==> config.mk <==
export PLATFORM = ihp-sg13g2
export DESIGN_NAME = seg7_scan_controller
export DESIGN_NICKNAME = d
export VERILOG_FILES = /design/src/rtl/seg7_scan_controller.sv
export SDC_FILE = /design/constraint.sdc
export NUM_CORES = 1
export LEC_CHECK = 0
export ABC_AREA = 1
export BUFFER_PORTS_ARGS = -buffer_cell sg13g2_buf_2
export CAP_MARGIN = 10
export CORE_UTILIZATION = 54
export CTS_BUF_LIST = sg13g2_buf_16
export DETAILED_ROUTE_END_ITERATION = 10
export GPL_TIMING_DRIVEN = 0
export PLACE_DENSITY = 0.82
export SYNTH_ARGS = -nofsm -noshare
export SYNTH_HDL_FRONTEND = slang
export SYNTH_SLANG_ARGS = --single-unit
==> constraint.sdc <==
create_clock -name CLK -period 1.4 [get_ports CLK]
set_clock_uncertainty 0.2 [all_clocks]
set_input_delay 0.28 -clock CLK [delete_from_list [all_inputs] [get_ports CLK]]
set_output_delay 0.28 -clock CLK [all_outputs]
set_load 0.01 [all_outputs]
==> src/rtl/seg7_scan_controller.sv <==
// Bus-mapped 4-digit 7-segment scan controller: write-only register file, per-slot
// PWM brightness, inter-digit blanking guard and frame-based blink.
module seg7_scan_controller #(
  parameter logic [7:0] BASE_ADDR   = 8'hD0,
  parameter int         DIGIT_TICKS = 100000,
  parameter int         BLANK_TICKS = 1000,
  parameter int         BLINK_SCANS = 125
) (
  input  logic       CLK,
  input  logic       RESET,
  input  logic [7:0] BUS_DATA,
  input  logic [7:0] BUS_ADDR,
  input  logic       BUS_WE,
  output logic [3:0] DISP_SEL_OUT,
  output logic [7:0] DISP_OUT,
  output logic       FRAME_TICK
);

  // state    | meaning
  // ST_IDLE  | display disabled, all pins off, index/counter parked at 0
  // ST_ON    | digit slot, lit for the first on_len counts
  // ST_GUARD | all-off blanking after each slot, advances the digit index
  typedef enum logic [1:0] {ST_IDLE, ST_ON, ST_GUARD} state_t;

  localparam int MAX_TICKS = (DIGIT_TICKS > BLANK_TICKS) ? DIGIT_TICKS : BLANK_TICKS;
  localparam int CW        = $clog2(MAX_TICKS + 1);
  localparam int BW        = (BLINK_SCANS > 1) ? $clog2(BLINK_SCANS) : 1;

  localparam logic [CW-1:0] DIGIT_LAST = CW'(DIGIT_TICKS - 1);
  localparam logic [CW-1:0] BLANK_LAST = CW'(BLANK_TICKS - 1);
  localparam logic [CW-1:0] ON_STEP    = CW'(DIGIT_TICKS / 8);
  localparam logic [BW-1:0] BLINK_LAST = BW'(BLINK_SCANS - 1);

  localparam logic [7:0] ADDR_D01  = BASE_ADDR;
  localparam logic [7:0] ADDR_D23  = BASE_ADDR + 8'd1;
  localparam logic [7:0] ADDR_MASK = BASE_ADDR + 8'd2;
  localparam logic [7:0] ADDR_CTRL = BASE_ADDR + 8'd3;

  function automatic logic [6:0] hexseg(input logic [3:0] n);
    case (n)
      4'h0: hexseg = 7'h40;  4'h1: hexseg = 7'h79;
      4'h2: hexseg = 7'h24;  4'h3: hexseg = 7'h30;
      4'h4: hexseg = 7'h19;  4'h5: hexseg = 7'h12;
      4'h6: hexseg = 7'h02;  4'h7: hexseg = 7'h78;
      4'h8: hexseg = 7'h00;  4'h9: hexseg = 7'h10;
      4'hA: hexseg = 7'h08;  4'hB: hexseg = 7'h03;
      4'hC: hexseg = 7'h46;  4'hD: hexseg = 7'h21;
      4'hE: hexseg = 7'h06;  default: hexseg = 7'h0E;
    endcase
  endfunction

  logic [15:0] digits_q;
  logic [3:0]  dot_q;
  logic [3:0]  en_q;
  logic [2:0]  bright_q;
  logic        disp_en_q;
  logic        blink_en_q;

  always_ff @(posedge CLK) begin
    if (RESET) begin
      digits_q   <= '0;
      dot_q      <= '0;
      en_q       <= 4'hF;
      bright_q   <= 3'd7;
      disp_en_q  <= 1'b1;
      blink_en_q <= 1'b0;
    end else if (BUS_WE) begin
      if (BUS_ADDR == ADDR_D01) begin
        digits_q[7:0] <= BUS_DATA;
      end else if (BUS_ADDR == ADDR_D23) begin
        digits_q[15:8] <= BUS_DATA;
      end else if (BUS_ADDR == ADDR_MASK) begin
        dot_q <= BUS_DATA[3:0];
        en_q  <= BUS_DATA[7:4];
      end else if (BUS_ADDR == ADDR_CTRL) begin
        bright_q   <= BUS_DATA[2:0];
        disp_en_q  <= BUS_DATA[3];
        blink_en_q <= BUS_DATA[4];
      end
    end
  end

  state_t          state_q, state_d;
  logic [1:0]      idx_q, idx_d;
  logic [CW-1:0]   cnt_q, cnt_d;
  logic [2:0]      bright_l_q, bright_l_d;
  logic [3:0]      nib_l_q, nib_l_d;
  logic            dot_l_q, dot_l_d;
  logic            en_l_q, en_l_d;
  logic [3:0]      sel_q, sel_d;
  logic [7:0]      seg_q, seg_d;
  logic            tick_q, tick_d;
  logic [BW-1:0]   blink_cnt_q, blink_cnt_d;
  logic            blink_ph_q, blink_ph_d;
  logic [CW-1:0]   on_len;
  logic            lit;
  logic            load;
  logic            frame_end;

  assign on_len = CW'(bright_l_q) * ON_STEP + ON_STEP;

  always_comb begin
    state_d     = state_q;
    idx_d       = idx_q;
    cnt_d       = cnt_q;
    bright_l_d  = bright_l_q;
    nib_l_d     = nib_l_q;
    dot_l_d     = dot_l_q;
    en_l_d      = en_l_q;
    blink_cnt_d = blink_cnt_q;
    blink_ph_d  = blink_ph_q;
    load        = 1'b0;
    frame_end   = 1'b0;

    lit   = (state_q == ST_ON) && (cnt_q < on_len) && en_l_q && !(blink_en_q && blink_ph_q);
    sel_d = lit ? ~(4'b0001 << idx_q) : 4'hF;
    seg_d = lit ? {~dot_l_q, hexseg(nib_l_q)} : 8'hFF;

    if (!disp_en_q) begin
      state_d = ST_IDLE;
      idx_d   = '0;
      cnt_d   = '0;
    end else begin
      case (state_q)
        ST_IDLE: begin
          state_d = ST_ON;
          idx_d   = '0;
          cnt_d   = '0;
          load    = 1'b1;
        end
        ST_ON: begin
          if (cnt_q == DIGIT_LAST) begin
            state_d = ST_GUARD;
            cnt_d   = '0;
          end else begin
            cnt_d = cnt_q + CW'(1);
          end
        end
        ST_GUARD: begin
          if (cnt_q == BLANK_LAST) begin
            state_d   = ST_ON;
            cnt_d     = '0;
            idx_d     = idx_q + 2'd1;
            load      = 1'b1;
            frame_end = (idx_q == 2'd3);
          end else begin
            cnt_d = cnt_q + CW'(1);
          end
        end
        default: begin
          state_d = ST_IDLE;
          idx_d   = '0;
          cnt_d   = '0;
        end
      endcase
    end

    // Slot snapshot: mid-slot register writes only show up from the next slot.
    if (load) begin
      bright_l_d = bright_q;
      nib_l_d    = digits_q[{idx_d, 2'b00} +: 4];
      dot_l_d    = dot_q[idx_d];
      en_l_d     = en_q[idx_d];
    end

    tick_d = frame_end;

    if (!blink_en_q) begin
      blink_cnt_d = '0;
      blink_ph_d  = 1'b0;
    end else if (frame_end) begin
      if (blink_cnt_q == BLINK_LAST) begin
        blink_cnt_d = '0;
        blink_ph_d  = ~blink_ph_q;
      end else begin
        blink_cnt_d = blink_cnt_q + BW'(1);
      end
    end
  end

  always_ff @(posedge CLK) begin
    if (RESET) begin
      state_q     <= ST_ON;
      idx_q       <= '0;
      cnt_q       <= '0;
      bright_l_q  <= 3'd7;
      nib_l_q     <= '0;
      dot_l_q     <= 1'b0;
      en_l_q      <= 1'b1;
      sel_q       <= 4'hF;
      seg_q       <= 8'hFF;
      tick_q      <= 1'b0;
      blink_cnt_q <= '0;
      blink_ph_q  <= 1'b0;
    end else begin
      state_q     <= state_d;
      idx_q       <= idx_d;
      cnt_q       <= cnt_d;
      bright_l_q  <= bright_l_d;
      nib_l_q     <= nib_l_d;
      dot_l_q     <= dot_l_d;
      en_l_q      <= en_l_d;
      sel_q       <= sel_d;
      seg_q       <= seg_d;
      tick_q      <= tick_d;
      blink_cnt_q <= blink_cnt_d;
      blink_ph_q  <= blink_ph_d;
    end
  end

  assign DISP_SEL_OUT = sel_q;
  assign DISP_OUT     = seg_q;
  assign FRAME_TICK   = tick_q;

endmodule

==> flow_summary.toml, run 1 <==
[run_status]
status = "finished with violations"
violations = "max-fanout violations, negative setup slack"

[worst_hold_path]
hold_path_class = "primary input to flop"

[cts]
cts_inserted_buffers = 17
clk_pin_slew_ns = 0.03
cts_buffer_depth = 2
cts.sinks = 80
clk_latency_ns = 0.21
cts_tree = "built"
cts-root-buf = "buf_16"
cts_htree_levels = 4

[synthesis]
synth-main-ff-cell = "dfrbpq_1"
syn_area_mm2 = 0.00776
syn_inst = 523
ys_warn_count = 1
syn_area_per_cell_um2 = 14.8
yosysSeqAreaShare = 0.505
synth.distinct_cells = 31
ys_seq_elements = 80

[drt]
wl_per_cell_um = 24.0
vias = 4492
drt-total-wl_um = 18300
post-route-drc-count = 0
firstDrtPassIters = 5
drtIter0Drc = 319
ant_nets = 0
viasPerCell = 5.89

[timing]
tightest_slew_ns = 0.179
grt_setup_unrepaired = "true"
maxSlewViolCount = 0
slew_headroom = 0.929
final.setup.worst_slack_ns = -0.470
drv_fanout = 1
fin_crit_ns = 1.87
fmax_mhz = 535
setup_violations = 47
finalHoldViolations = 0
period_share = 1.34

[grt]
grt_usage = 0.0966
antenna_found_initial = 0
grt_pass1_wl_um = 26500
first_global_vias = 4194
grt_max_degree = 17
grt.overflow.total = 0

[floorplanning]
dieWidth_um = 155
core_mm2 = 0.0140
initial_core_util = 0.554
ios = 32
die_area_mm2 = 0.0240
dieHeight_um = 155
core.rowCount = 31
tap_cells = 0

[setup_path]
path_max_fanout = 6
cp_slowest_cell = "dfrbpq_2"
critical_path.cell_chain = "inv_4 > nor4_2 > nand3_1 > nor4_2 > nand2_2 > nand2_1 > nand2_2 > nor3_2 > buf_4 > buf_8 > buf_16 > buf_16 > o21ai_1 > nor2_1"
start_kind = "flop"
cpPeakStageDelay_ns = 0.21
arrival_ns = 1.75
worstSetupPathType = "flop to flop"
path_buf_inv = 5
critPathCaptureType = "flop"
required_ns = 1.28
crit_family = "simple AND/OR/NAND/NOR gates"

[pwr]
p_leak_nw = 287
power_mw = 5.73
pwr_density_cell_mw_per_mm2 = 524
ir_worst_vdd_uv = 12800

[finish]
layout-drive-gt1-share = 0.279
final_cells = 763
antenna_cells = 0
area_growth_pct = 41.0
fin_nets = 771

[placement]
placed_cells = 650
gp_congestion = 0.523
portBuffers = 30
dp_slack_ns = -0.765
dpl.hpwl_um = 10800

[run]
drv_cap = 0
worst reg2reg max path: stages, from the launching register on:
cell,delay [ns]
dfrbpq_2,0.21
inv_4,0.03
nor4_2,0.13
nand3_1,0.12
nor4_2,0.17
nand2_2,0.09
nand2_1,0.08
nand2_2,0.08
nor3_2,0.08
buf_4,0.12
buf_8,0.08
buf_16,0.07
buf_16,0.07
o21ai_1,0.11
nor2_1,0.11
synth_stat cells, types with 10 or more instances:
master	number	area share
nor2b_1	10	0.012
buf_1	13	0.012
dfrbpq_1	80	0.51
nand2_1	62	0.058
a21o_1	12	0.020
inv_1	50	0.035
nand3_1	38	0.044
a21oi_1	35	0.041
nor2_1	71	0.066
nor3_1	28	0.033
o21ai_1	49	0.057
metrics by stage:
stage	hold slack [ns]	area, um^2	utilization	TNS, ns
final	0.0666	10900	0.781	-13.50
after global routing	0.0678	10900	0.781	-18.11
after CTS	0.0651	10500	0.752	-9.92
after detailed placement	0.0573	8820	0.629	-25.87
after global placement	0.0551	8690	0.620	-11.65
after floorplan	0.0470	8410	-	-1.84
logic make-up (layout without fill, tap and decap cells):
group	Yosys count	in the layout	share of synthesized area
buffers and inverters	83	244	0.0791
and+or+nand+nor	252	252	0.278
DFF	80	80	0.505
other	1	80	0.000936
xor gates and xnor gates	6	6	0.0112
AOI/OAI and AO/OA	101	101	0.126
cell usage in the layout (no fill, tap or decap), types with 29 or more instances in the layout:
| cell | instances |
|---|---|
| nor2_1 | 50 |
| nand3_1 | 38 |
| dfrbpq_1 | 70 |
| buf_1 | 77 |
| buf_2 | 53 |
| nand2_1 | 45 |
| o21ai_1 | 49 |
| a21oi_1 | 29 |
| tiehi | 80 |
| inv_1 | 49 |
flip-flops by register name, summed over array words and instances, names as in the netlist:
| name | count |
|---|---|
| cnt_q | 17 |
| DISP_SEL_OUT | 4 |
| digits_q | 16 |
| blink_ph_q | 1 |
| DISP_OUT | 8 |
| en_l_q | 1 |
| en_q | 4 |
| bright_q | 3 |
| blink_cnt_q | 7 |
| dot_l_q | 1 |
| nib_l_q | 4 |
| state_q | 2 |
| FRAME_TICK | 1 |
| dot_q | 4 |
| disp_en_q | 1 |
| idx_q | 2 |
| blink_en_q | 1 |
| bright_l_q | 3 |
area by class of cell:
| type | count | area [um^2] |
|---|---|---|
| Sequential cell | 80 | 3940 |
| Multi-Input combinational cell | 359 | 3560 |
| Fill cell | 528 | 3070 |
| Timing Repair Buffer | 134 | 1320 |
| Clock buffer | 17 | 771 |
| Tie cell | 80 | 581 |
| Inverter | 59 | 392 |
| Buffer | 21 | 299 |
| Clock inverter | 13 | 70.8 |
report_power, final:
part	switching, mW	internal [mW]
registers	0.00468	3.04
logic	0.0930	0.0436
clock network	0.777	1.78
total	0.874	4.86
layer usage:
layer | wire length [um] | track usage
Metal5 | 6 | 0
Metal4 | 1780 | 0.00781
Metal3 | 6730 | 0.130
Metal2 | 9790 | 0.265
what timing repair did:
| item | CTS | global route |
|---|---|---|
| resized for setup | 93 | 50 |
| setup buffers | 62 | 45 |
| pin swaps | 33 | 39 |
| hold buffers | 0 | 0 |
| endpoints found under the setup margin | 68 | 70 |
worst paths after layout:
| check | to | cells after the start | start | slack (ns) |
|---|---|---|---|---|
| hold reg to reg | dot_q[3]$_SDFFE_PP0P_ | 2 | dot_q[3]$_SDFFE_PP0P_ | 0.11 |
| setup / recovery | dot_l_q$_SDFFE_PP0P_ | 14 | cnt_q[7]$_SDFF_PP0_ | -0.47 |
| hold / removal | idx_q[0]$_SDFF_PP0_ | 2 | RESET | 0.07 |
| setup reg to reg | dot_l_q$_SDFFE_PP0P_ | 14 | cnt_q[7]$_SDFF_PP0_ | -0.47 |
(Power assumes the default switching activity.)
==> run 2: changes to the inputs <==
Settings changed: CORE_UTILIZATION 54 to 57.
Clock period 1.4 ns to 2.1 ns, I/O delays scaled along.
==> flow_summary.toml, run 2 (synthesis results as in run 1) <==
[worst_hold_path]
hold_depth = 1
hold_path_class = "flop to flop"
hold_start = "cnt_q[0]$_SDFF_PP0_"
hold_path_end = "cnt_q[0]$_SDFF_PP0_"

[placement]
portBuffers = 30
gp_congestion = 0.539
dpl.hpwl_um = 10400

[grt]
grt_usage = 0.0841
first_global_vias = 3716
grt.overflow.total = 0
use_metal3 = 0.118
grt_max_degree = 17
antenna_found_initial = 0
grt_pass1_wl_um = 22500
grtUsagemetal4 = 0.00237
use_metal2 = 0.230
grt.busiest_layer = "Metal2"

[run_status]
status = "finished with violations"
violations = "max-fanout violations"

[setup_path]
critPathCaptureType = "flop"
r2r_end = "nib_l_q[0]$_SDFFE_PP0P_"
required_ns = 1.98
start_kind = "flop"
regToRegSetupSlack_ns = 0.11
reg2regPathDepth = 14
worstSetupPathType = "flop to flop"
arrival_ns = 1.88
r2r_start = "cnt_q[12]$_SDFF_PP0_"
path_max_fanout = 8

[floorplanning]
dieHeight_um = 152
ios = 32
dieWidth_um = 152
initial_core_util = 0.589
core.rowCount = 30
tap_cells = 0
die_area_mm2 = 0.0230
core_mm2 = 0.0132

[pwr]
p_leak_nw = 277
pwr_density_cell_mw_per_mm2 = 388
ir_worst_vdd_uv = 8190

[finish]
largest_reg_flops = 17
antenna_cells = 0
layout_common_cells = "dfrbpq_1, tiehi, nor2_1"
multi_input_area_mm2 = 0.00327
fin_nets = 696
fillers = 614
ff_latch_area_mm2 = 0.00392
area_growth_pct = 24.4
largest_register = "cnt_q"
layout-drive-gt1-share = 0.147

[cts]
cts-root-buf = "buf_16"
hold_buffers = 0
cts_buffer_depth = 2
clk_latency_ns = 0.22
cts_htree_levels = 4
cts_tree = "built"
cts.sinks = 80
clk_pin_slew_ns = 0.02
cts_inserted_buffers = 17

[drt]
viasPerCell = 5.66
ant_nets = 0
post-route-drc-count = 0
drt-metal2-wl_um = 7440
drt-total-wl_um = 13700
route.metal4.wl_um = 837
firstDrtPassIters = 4
drtIter0Drc = 326
route.metal3.wl_um = 5380
vias = 3820
wl_per_cell_um = 20.2

[timing]
period_share = 0.949
tightest_slew_ns = 0.244
fin_hold_ws_ns = 0.0903
setup_violations = 0
fmax_mhz = 502
slew_headroom = 0.903
finalHoldViolations = 0
tns_ns = 0
maxSlewViolCount = 0
drv_fanout = 1
fin_crit_ns = 1.99

[run]
drv_cap = 0
-- run 2: worst max-delay path, cell delays in order, from the launching register on --
cell	delay, ns
dfrbpq_1	0.19
inv_2	0.06
nand4_1	0.19
nor2_1	0.11
nand3b_1	0.14
nand2b_1	0.10
nand3_1	0.12
buf_4	0.13
nand2_2	0.06
buf_8	0.08
buf_2	0.13
nor2_1	0.05
nor3_1	0.14
nor2_1	0.09
nor2_1	0.07
-- run 2: cell type report --
type                    count  share of cell area
clock buffers              17              0.0799
tie cells                  80              0.0602
multi-input cells         359               0.339
flip-flops and latches     80               0.406
repair buffers             56              0.0502
plain buffers              24              0.0280
inverters                  59              0.0361
-- run 2: through the flow --
stage                     std cells  utilization  total power [mW]  cell area (um^2)  worst slack (ns)
final                           675        0.732              3.74              9650             0.106
after global routing            675        0.732              3.83              9650           -0.0378
after CTS                       667        0.722              3.75              9520            0.0248
after detailed placement        650        0.663              2.12              8730            -0.325
after global placement          632        0.653              2.11              8600            0.0312
after floorplan                 602            -              2.09              8330             0.509
-- run 2: routing by layer --
metal | part of all wire | vias up
Metal5 | 0 | -
Metal4 | 0.061 | 0
Metal3 | 0.39 | 138
Metal2 | 0.54 | 1657
Metal1 | - | 2025
-- run 2: repair_timing --
item                       4_1_cts  5_1_grt
setup endpoints to repair       13       18
resized for setup                2       15
pin swaps                        0        7
setup buffers                    0        8
hold endpoints to repair         0        0
-- run 2: worst max-delay path by stage --
| stage | depth (start not counted) | start | to | slack (ns) |
|---|---|---|---|---|
| 3_3_place_gp | 6 | RESET | DISP_SEL_OUT[0]$_SDFF_PP1_ | 0.03 |
| 4_1_cts | 14 | cnt_q[13]$_SDFF_PP0_ | nib_l_q[3]$_SDFFE_PP0P_ | 0.02 |
| 3_5_place_dp | 9 | RESET | DISP_SEL_OUT[2]$_SDFF_PP1_ | -0.33 |
| 5_1_grt | 14 | cnt_q[12]$_SDFF_PP0_ | nib_l_q[0]$_SDFFE_PP0P_ | -0.04 |
| 2_1_floorplan | 6 | RESET | DISP_OUT[0]$_SDFF_PP1_ | 0.51 |
| 6_report | 14 | cnt_q[12]$_SDFF_PP0_ | nib_l_q[0]$_SDFFE_PP0P_ | 0.11 |
-- run 2: power breakdown --
group | total [mW] | internal (mW) | switching (mW)
Combinational | 0.0786 | 0.0245 | 0.0541
Clock | 1.63 | 1.17 | 0.466
Sequential | 2.03 | 2.02 | 0.00360
Total | 3.74 | 3.21 | 0.524
